### src/rtl/pipelined_subtractor.sv
// rtl/pipelined_subtractor.sv - S-stage sliced subtractor (op1 - op2 - bin) with rippled borrow
// and a ready/valid output handshake; the whole pipeline freezes under backpressure.
module pipelined_subtractor #(
   parameter int W = 128,
   parameter int S = 4
) (
   input  logic         clk,
   input  logic         rstn,
   input  logic [W-1:0] op1,
   input  logic [W-1:0] op2,
   input  logic         bin,
   input  logic         valid_op1,
   input  logic         valid_op2,
   output logic         in_ready,
   output logic [W-1:0] res,
   output logic         bout,
   output logic         ovf,
   output logic         valid,
   input  logic         res_ready
);

   localparam int SW = W / S;

   if (W % S != 0) begin : g_bad_width
      $error("pipelined_subtractor: W must be a multiple of S");
   end

   logic         en;
   logic [W-1:0] a_q   [S];
   logic [W-1:0] b_q   [S];
   logic [W-1:0] p_q   [S];
   logic         br_q  [S];
   logic         v_q   [S];
   logic [SW:0]  d     [S];
   logic [W-1:0] p_nxt [S];

   assign en       = res_ready | ~valid;
   assign in_ready = en;

   // Each stage replaces its own slice in the forwarded partial result; the
   // extra top bit of the widened difference is the slice borrow-out.
   always_comb begin
      for (int k = 0; k < S; k++) begin
         d[k]     = {1'b0, a_q[k][k*SW +: SW]} - {1'b0, b_q[k][k*SW +: SW]}
                    - {{SW{1'b0}}, br_q[k]};
         p_nxt[k] = p_q[k];
         p_nxt[k][k*SW +: SW] = d[k][SW-1:0];
      end
   end

   always_ff @(posedge clk or negedge rstn) begin
      if (!rstn) begin
         for (int k = 0; k < S; k++) begin
            a_q[k]  <= '0;
            b_q[k]  <= '0;
            p_q[k]  <= '0;
            br_q[k] <= 1'b0;
            v_q[k]  <= 1'b0;
         end
         res   <= '0;
         bout  <= 1'b0;
         ovf   <= 1'b0;
         valid <= 1'b0;
      end else if (en) begin
         a_q[0]  <= op1;
         b_q[0]  <= op2;
         p_q[0]  <= '0;
         br_q[0] <= bin;
         v_q[0]  <= valid_op1 & valid_op2;
         for (int k = 1; k < S; k++) begin
            a_q[k]  <= a_q[k-1];
            b_q[k]  <= b_q[k-1];
            p_q[k]  <= p_nxt[k-1];
            br_q[k] <= d[k-1][SW];
            v_q[k]  <= v_q[k-1];
         end
         valid <= v_q[S-1];
         // Output data only moves with a real result so it holds across bubbles.
         if (v_q[S-1]) begin
            res  <= p_nxt[S-1];
            bout <= d[S-1][SW];
            ovf  <= (a_q[S-1][W-1] != b_q[S-1][W-1]) & (p_nxt[S-1][W-1] != a_q[S-1][W-1]);
         end
      end
   end

endmodule

### config.mk
export PLATFORM = ihp-sg13g2
export DESIGN_NAME = pipelined_subtractor
export DESIGN_NICKNAME = d
export VERILOG_FILES = /design/src/rtl/pipelined_subtractor.sv
export SDC_FILE = /design/constraint.sdc
export NUM_CORES = 2
export LEC_CHECK = 0
export BUFFER_PORTS_ARGS = -buffer_cell sg13g2_buf_1
export CAP_MARGIN = 20
export CORE_UTILIZATION = 53
export CTS_CLUSTER_SIZE = 5
export DETAILED_ROUTE_END_ITERATION = 10
export PLACE_DENSITY = 0.78
export SLEW_MARGIN = 20
export SYNTH_ARGS = -nofsm -noshare
export SYNTH_HDL_FRONTEND = slang
export SYNTH_SLANG_ARGS = --single-unit
### constraint.sdc
create_clock -name clk -period 2.06 [get_ports clk]
set_input_delay 0.206 -clock clk [delete_from_list [all_inputs] [get_ports clk]]
set_output_delay 0.206 -clock clk [all_outputs]
set_load 0.1 [all_outputs]
### ihp-sg13g2_excerpts/config.mk
# From ihp-sg13g2/config.mk (excerpt)
# A value set with ?= is a default, which the design's own settings replace.
export DONT_USE_CELLS += \
sg13g2_lgcp_1 \
sg13g2_sighold \
sg13g2_slgcp_1 \
sg13g2_dfrbp_2
export IO_PLACER_V ?= Metal2
export IO_PLACER_H ?= Metal3
export CORE_MARGIN ?= 17.5
export PLACE_DENSITY ?= 0.65
export MIN_ROUTING_LAYER    ?= Metal2
export MAX_ROUTING_LAYER    ?= Metal5
### ihp-sg13g2_excerpts/tech.lef
# From ihp-sg13g2/lef/sg13g2_tech.lef (excerpt)
LAYER Metal2
  TYPE ROUTING ;
  DIRECTION VERTICAL ;
  PITCH 0.48 ;
  WIDTH 0.20 ;
END Metal2
LAYER Metal3
  TYPE ROUTING ;
  DIRECTION HORIZONTAL ;
  PITCH 0.42 ;
  WIDTH 0.20 ;
END Metal3
LAYER Metal4
  TYPE ROUTING ;
  DIRECTION VERTICAL ;
  PITCH 0.48 ;
  WIDTH 0.20 ;
END Metal4
LAYER Metal5
  TYPE ROUTING ;
  DIRECTION HORIZONTAL ;
  PITCH 0.42 ;
  WIDTH 0.20 ;
END Metal5
# From ihp-sg13g2/lef/sg13g2_stdcell.lef (excerpt)
SITE CoreSite
  CLASS CORE ;
  SIZE 0.48 BY 3.78 ;
END CoreSite
### ihp-sg13g2_excerpts/setRC.tcl
# From ihp-sg13g2/setRC.tcl (excerpt)
# Resistance in kohm and capacitance in pF, per um of wire. Final timing uses extracted values instead.
set_layer_rc -layer Metal2 -resistance 2.53519E-03 -capacitance 1.69121E-04
set_layer_rc -layer Metal3 -resistance 1.54329E-03 -capacitance 1.82832E-04
set_layer_rc -layer Metal4 -resistance 6.31424E-04 -capacitance 1.66454E-04
set_layer_rc -layer Metal5 -resistance 6.84051E-04 -capacitance 8.57431E-05
set_wire_rc -signal -resistance 2.07259E-03 -capacitance 1.73072E-04
set_wire_rc -clock -resistance 2.48603E-03 -capacitance 1.44812E-04
### ihp-sg13g2_excerpts/cells.lib
/* Parts of the Liberty data used for synthesis and timing (excerpt, values as in the source).
   Cells: for some kinds of gate, the type with the most instances after synthesis. It also covers
   part of the worst setup path after layout. Some of that path's arcs have their delay table, in
   full. Everything else is left out. */
/* ihp-sg13g2/lib/sg13g2_stdcell_typ_1p20V_25C.lib */
library (sg13g2_stdcell_typ_1p20V_25C) {
  delay_model : table_lookup;
  capacitive_load_unit (1,pf);
  leakage_power_unit : "1pW";
  time_unit : "1ns";
  voltage_unit : "1V";
  nom_temperature : 25;
  nom_voltage : 1.2;
  operating_conditions (sg13g2_stdcell_typ_1p20V_25C) {
    process : 1;
    temperature : 25;
    voltage : 1.2;
  }
  lu_table_template (TIMING_DELAY_7x7ds1) {
    variable_1 : input_net_transition;
    variable_2 : total_output_net_capacitance;
  }
  cell (sg13g2_buf_1) {
    area : 7.2576;
    cell_leakage_power : 110.317;
    pin (X) {
      direction : "output";
      function : "A";
      max_capacitance : 0.3;
    }
    pin (A) {
      direction : "input";
      capacitance : 0.00226339;
    }
  }
  cell (sg13g2_dfrbpq_1) {
    area : 48.9888;
    cell_leakage_power : 510.516;
    pin (Q) {
      direction : "output";
      function : "IQ";
      max_capacitance : 0.3;
    }
    pin (CLK) {
      direction : "input";
      capacitance : 0.00276968;
    }
    pin (D) {
      direction : "input";
      capacitance : 0.00141962;
    }
    pin (RESET_B) {
      direction : "input";
      capacitance : 0.00508666;
    }
    ff (IQ,IQN) {
      clear : "RESET_B'";
      clocked_on : "CLK";
      next_state : "D";
    }
  }
  cell (sg13g2_dfrbpq_2) {
    area : 50.8032;
    pin (Q) {
      direction : "output";
      function : "IQ";
      max_capacitance : 0.6;
      timing () {
        related_pin : "CLK";
        timing_sense : non_unate;
        timing_type : rising_edge;
        cell_fall (TIMING_DELAY_7x7ds1) {
          index_1 ("0.0186, 0.0966, 0.174, 0.3294, 0.6408, 1.263, 2.5074");
          index_2 ("0.001, 0.0468, 0.078, 0.1296, 0.216, 0.36, 0.6");
          values ( \
            "0.166796, 0.229169, 0.264228, 0.321604, 0.417295, 0.576601, 0.841756", \
            "0.204373, 0.266674, 0.301771, 0.359087, 0.454836, 0.614001, 0.879566", \
            "0.229688, 0.291984, 0.327085, 0.384473, 0.480137, 0.639458, 0.904642", \
            "0.266348, 0.328652, 0.363775, 0.42114, 0.516847, 0.676008, 0.941281", \
            "0.317347, 0.379652, 0.414753, 0.472102, 0.567793, 0.727, 0.992259", \
            "0.386113, 0.448498, 0.483598, 0.540978, 0.636648, 0.795895, 1.06114", \
            "0.47277, 0.535037, 0.570129, 0.627507, 0.723248, 0.882508, 1.14765" \
          );
        }
      }
    }
    pin (CLK) {
      direction : "input";
      capacitance : 0.00277906;
    }
    pin (D) {
      direction : "input";
      capacitance : 0.00142328;
    }
    pin (RESET_B) {
      direction : "input";
      capacitance : 0.00513072;
    }
    ff (IQ,IQN) {
      clear : "RESET_B'";
      clocked_on : "CLK";
      next_state : "D";
    }
  }
  cell (sg13g2_mux2_1) {
    area : 18.144;
    cell_leakage_power : 246.339;
    pin (X) {
      direction : "output";
      function : "(!S*A0)+(S*A1)";
      max_capacitance : 0.3;
    }
    pin (A0) {
      direction : "input";
      capacitance : 0.00278055;
    }
    pin (A1) {
      direction : "input";
      capacitance : 0.00288461;
    }
    pin (S) {
      direction : "input";
      capacitance : 0.00505031;
    }
  }
  cell (sg13g2_nand2_1) {
    area : 7.2576;
    cell_leakage_power : 81.2456;
    pin (Y) {
      direction : "output";
      function : "!(A*B)";
      max_capacitance : 0.3;
    }
    pin (A) {
      direction : "input";
      capacitance : 0.00288593;
    }
    pin (B) {
      direction : "input";
      capacitance : 0.00297812;
    }
  }
  cell (sg13g2_o21ai_1) {
    area : 9.072;
    cell_leakage_power : 126.64;
    pin (Y) {
      direction : "output";
      function : "!((A1+A2)*B1)";
      max_capacitance : 0.3;
      timing () {
        related_pin : "A2";
        timing_sense : negative_unate;
        timing_type : combinational;
        cell_fall (TIMING_DELAY_7x7ds1) {
          index_1 ("0.0186, 0.0966, 0.174, 0.3294, 0.6408, 1.263, 2.5074");
          index_2 ("0.001, 0.0234, 0.039, 0.0648, 0.108, 0.18, 0.3");
          values ( \
            "0.0393224, 0.133673, 0.19786, 0.304057, 0.481726, 0.777599, 1.27088", \
            "0.0625656, 0.168741, 0.233757, 0.340186, 0.518086, 0.81456, 1.30742", \
            "0.0752713, 0.197652, 0.26575, 0.373535, 0.551716, 0.848064, 1.34173", \
            "0.0903018, 0.244209, 0.320506, 0.435625, 0.617644, 0.914489, 1.40805", \
            "0.105905, 0.314431, 0.408094, 0.540585, 0.739224, 1.04678, 1.54334", \
            "0.119384, 0.412472, 0.536391, 0.703169, 0.938571, 1.28172, 1.80436", \
            "0.127418, 0.532428, 0.707497, 0.935265, 1.23622, 1.65535, 2.25106" \
          );
        }
      }
    }
    pin (A1) {
      direction : "input";
      capacitance : 0.00337155;
    }
    pin (A2) {
      direction : "input";
      capacitance : 0.0033406;
    }
    pin (B1) {
      direction : "input";
      capacitance : 0.00320963;
    }
  }
}
; ---- Use of the excerpt's cells after synthesis
[synth_cells_by_type]
columns = lib_cell, count, total_area_um2
row1 = dfrbpq_1, 971, 47568.1
row2 = mux2_1, 782, 14188.6
row3 = o21ai_1, 313, 2839.5
row4 = buf_1, 299, 2170.0
row5 = nand2_1, 259, 1879.7
row6 = types not in the excerpt (30), 1287, 13065.8
row7 = total, 3911, 81711.8

; ---- Cell delays on the worst setup path of the routed design
; Loads are pin plus wire capacitance. Wire resistance can move a delay away from a plain table lookup.
[layout_path_start]
path_kind = register to register
launch_clock_arrival_ns = 0.4102
[layout_path_arcs]
columns = lib_cell, pins, edge_in_out, wire_delay_in_ns, input_transition_ns, load_cap_pF, arc_delay_ns
row1 = dfrbpq_2, CLK to Q, rise to fall, 0.0000, 0.0228, 0.0109, 0.1823
row2 = nand2b_1, A_N to Y, fall to fall, 0.0001, 0.0303, 0.0080, 0.0974
row3 = buf_1, A to X, fall to fall, 0.0001, 0.0598, 0.0057, 0.0818
row4 = a221oi_1, B1 to Y, fall to rise, 0.0001, 0.0283, 0.0082, 0.1634
row5 = buf_2, A to X, rise to rise, 0.0001, 0.1663, 0.0150, 0.1374
row6 = nor3_2, B to Y, rise to fall, 0.0003, 0.0460, 0.0135, 0.0518
row7 = a221oi_1, A2 to Y, fall to rise, 0.0002, 0.0565, 0.0211, 0.3125
row8 = buf_2, A to X, rise to rise, 0.0007, 0.3178, 0.0189, 0.1799
row9 = o21ai_1, A2 to Y, rise to fall, 0.0004, 0.0579, 0.0069, 0.0775
row10 = nand2_1, A to Y, fall to rise, 0.0000, 0.0699, 0.0044, 0.0484
row11 = a221oi_1, B2 to Y, rise to fall, 0.0000, 0.0387, 0.0113, 0.1022
row12 = buf_2, A to X, fall to fall, 0.0002, 0.1347, 0.0135, 0.1264
row13 = buf_1, A to X, fall to fall, 0.0001, 0.0363, 0.0052, 0.0706
row14 = o21ai_1, A1 to Y, fall to rise, 0.0000, 0.0262, 0.0119, 0.1458
row15 = a21oi_2, A2 to Y, rise to fall, 0.0001, 0.1530, 0.0199, 0.1299
row16 = o21ai_1, A1 to Y, fall to rise, 0.0005, 0.0866, 0.0035, 0.1097
row17 = a21o_1, A1 to X, rise to rise, 0.0000, 0.0785, 0.0048, 0.1205
row18 = a221oi_1, B1 to Y, rise to fall, 0.0000, 0.0355, 0.0019, 0.0565
[layout_path_end]
arrival_time_ns = 2.6074
t_required_ns = 2.3304
path_slack_ns = -0.2770

==> metrics.csv <==
stage,metric,value,unit
logic_synthesis,"Avg Cell Area, Syn",20.9,sq um
critical_path,CP required,2.33,ns
power_and_ir_drop,Leak Pwr,4.17,uW
power_and_ir_drop,Max VDD drop,15.9,mV
logic_synthesis,Synth area leader,dfrbpq_1,
clocking,clock buffer depth,4,
critical_path,Critical Path End Type,register,
routing,Antenna Nets Post-Route,0,
logic_synthesis,"Seq/Total Area, Yosys",58.2,%
outcome,outcome,"complete, but fails checks",
sta,Max Slew Vio Count,0,
logic_synthesis,Syn Inst Count,3911,
logic_synthesis,main area contributors after synthesis,"dfrbpq_1, mux2_1, o21ai_1, xnor2_1, buf_1",
clocking,number of CTS-inserted buffers,244,
critical_path,"Arr. time, crit path",2.61,ns
global_routing,GR Overflow Total,0,
routing,DR WL/cell,31.9,um
clocking,H-tree levels,5,
global_routing,initial antenna violation count,1,
clocking,insertion delay to the later sink of the worst-skew pair,0.42,ns
die,num tapcells,0,
sta,RSZ-0062 raised after global routing,true,
sta,Worst Tran Pin Value,0.548,ns
layout,Area Growth Syn to Fin,25.9,%
sta,Fmax achieved,428,MHz
logic_synthesis,Yosys Warn Count,1,
clocking,CTS Sinks,971,
layout,Layout Nets,5385,
flow_run,max-cap viol count,0,
sta,final setup TNS,-4.38,ns
sta,Slew headroom,78.1,%
sta,fin crit period,2.34,ns
routing,via count,32900,
critical_path,Critical Path Source,b_q[96],
global_routing,first-pass GRT wire length,246000,um
die,die width,428,um
critical_path,Setup crit start kind,register,
placed_design,port bufs,393,
die,row count,103,
critical_path,worst reg2reg startpoint,b_q[96],
logic_synthesis,ys flop type,dfrbpq_1,
hold_path,hold_sp,op1[63],
die,die height,428,um
power_and_ir_drop,pwr/cell area,903,nW/um^2
sta,final hold vios,0,
global_routing,Total GRT Usage,11.2,%
critical_path,crit path kind,reg -> reg,
global_routing,pin count of the biggest net entering global routing,17,
logic_synthesis,Commonest cells post-synth,"dfrbpq_1, mux2_1, o21ai_1",
placed_design,routability cong.,0.526,
sta,final worst slack,-0.277,ns
layout,share of layout cells above drive strength 1,8.19,%
placed_design,Inst Count DP,4488,
outcome,failing checks,"fanout limit, setup timing",
placed_design,Post-DP HPWL,109000,um
sta,max-fanout violation count,1,
logic_synthesis,most frequent cell after synthesis,dfrbpq_1,
hold_path,Hold Path Class,in -> reg,
sta,Finish-stage setup viols,34,
routing,vias per cell,6.43,
power_and_ir_drop,Design Power,92900,uW
routing,drt drc,0,
die,io pins,394,
global_routing,vias in the first global route,33400,
logic_synthesis,"Cell Area, Synth",81700,sq um
sta,Tcrit/Tclk final,113,%
die,core box area,153000,sq um
clocking,Clock transition at path regs,0.02,ns
logic_synthesis,post-synth top area share,58.2,%
routing,Initial DRC Count,1944,
sta,WHS,0.0910,ns
layout,diode count,0,
die,die area,183000,sq um
logic_synthesis,Synth cell types,35,
layout,Final Core Density,67.4,%
logic_synthesis,"flops & latches, synth",971,
critical_path,crit-path max FO,4,
clocking,CTS tree,built,
clocking,clock root buffer,buf_16,
routing,DRT Wirelength,163000,um
layout,non-filler cells in the finished layout,5126,
routing,Pre-Repair DR Iteration Count,5,
die,initial core utilization,53.5,%
logic_synthesis,Post-Syn Nets,4173,
sta,Max Clock Skew,0.0187,ns
-- critical path, cell delays in order (launching register included) --
cell,delay (ns)
dfrbpq_2,0.18
nand2b_1,0.10
buf_1,0.08
a221oi_1,0.16
buf_2,0.14
nor3_2,0.05
a221oi_1,0.31
buf_2,0.18
o21ai_1,0.08
nand2_1,0.05
a221oi_1,0.10
buf_2,0.13
buf_1,0.07
o21ai_1,0.15
a21oi_2,0.13
o21ai_1,0.11
a21o_1,0.12
a221oi_1,0.06
-- per-layer routing --
metal	up-vias	global-route usage, %	wire, um
Metal1	16600	-	-
Metal2	15400	28.6	88000
Metal3	983	16.8	67500
Metal4	4	0.785	7870
Metal5	-	0	17
-- placed cells by master, fill, tap and decap left out, drive strengths merged, types with 49 or more instances in the layout --
cell type,n
nor3,54
buf,1303
dfrbpq,971
xnor2,168
nand2,260
nor2b,121
xor2,81
o21ai,313
mux2,782
nand2b,93
nand3,49
dlygate4sd3,258
nor2,181
inv,108
a21oi,161
-- kinds of logic after synthesis --
group,Yosys count,synth area share (%)
compound gates,591,7.09
mux,782,17.4
buf+inv,454,4.05
simple gates,864,8.85
xor+xnor,249,4.42
flops,971,58.2
-- what timing repair did --
| item | 4_1_cts | 5_1_grt |
|---|---|---|
| hold buffers | 256 | 2 |
| pin swaps | 42 | 102 |
| endpoints found under the setup margin | 35 | 66 |
| gates resized for setup | 21 | 87 |
| hold endpoints to repair | 255 | 2 |
| setup buffers | 83 | 70 |
-- report_power, final --
group / total, uW / switching (uW) / internal (uW)
logic: 28800 / 16200 / 12600
clock network: 24400 / 6980 / 17400
registers: 39700 / 3670 / 36000
-- registers in the layout (all words and copies together), names as in the netlist --
signal  flops
res       128
ovf         1
valid       1
b_q       320
v_q         4
br_q        4
a_q       320
p_nxt     192
bout        1
-- per-stage QoR --
step | instance area, sq um | setup WS (ns)
final | 103000 | -0.277
after global routing | 103000 | -0.425
after CTS | 102000 | -0.122
after detailed placement | 86000 | -0.185
after global placement | 86000 | -0.176
after floorplan | 81700 | 0.0653
-- final cells by class --
type	instances	area, sq um
Inverter	107	584
Sequential cell	971	47600
Clock inverter	1	5.44
Clock buffer	248	11200
Timing Repair Buffer	1313	12300
Multi-Input combinational cell	2486	31100
Fill cell	6104	49800
-- final timing paths --
| kind | to | slack (ns) | cells after the start |
|---|---|---|---|
| setup / recovery | bout | -0.28 | 17 |
| hold / removal | a_q[447] | 0.09 | 2 |
| setup reg to reg | bout | -0.28 | 17 |
| hold reg to reg | p_nxt[176] | 0.28 | 2 |
| max in group asynchronous | a_q[334] | 1.05 | 5 |
| min in group asynchronous | res[113] | 0.24 | 3 |
Note: power is estimated with default switching activity, not from simulation.
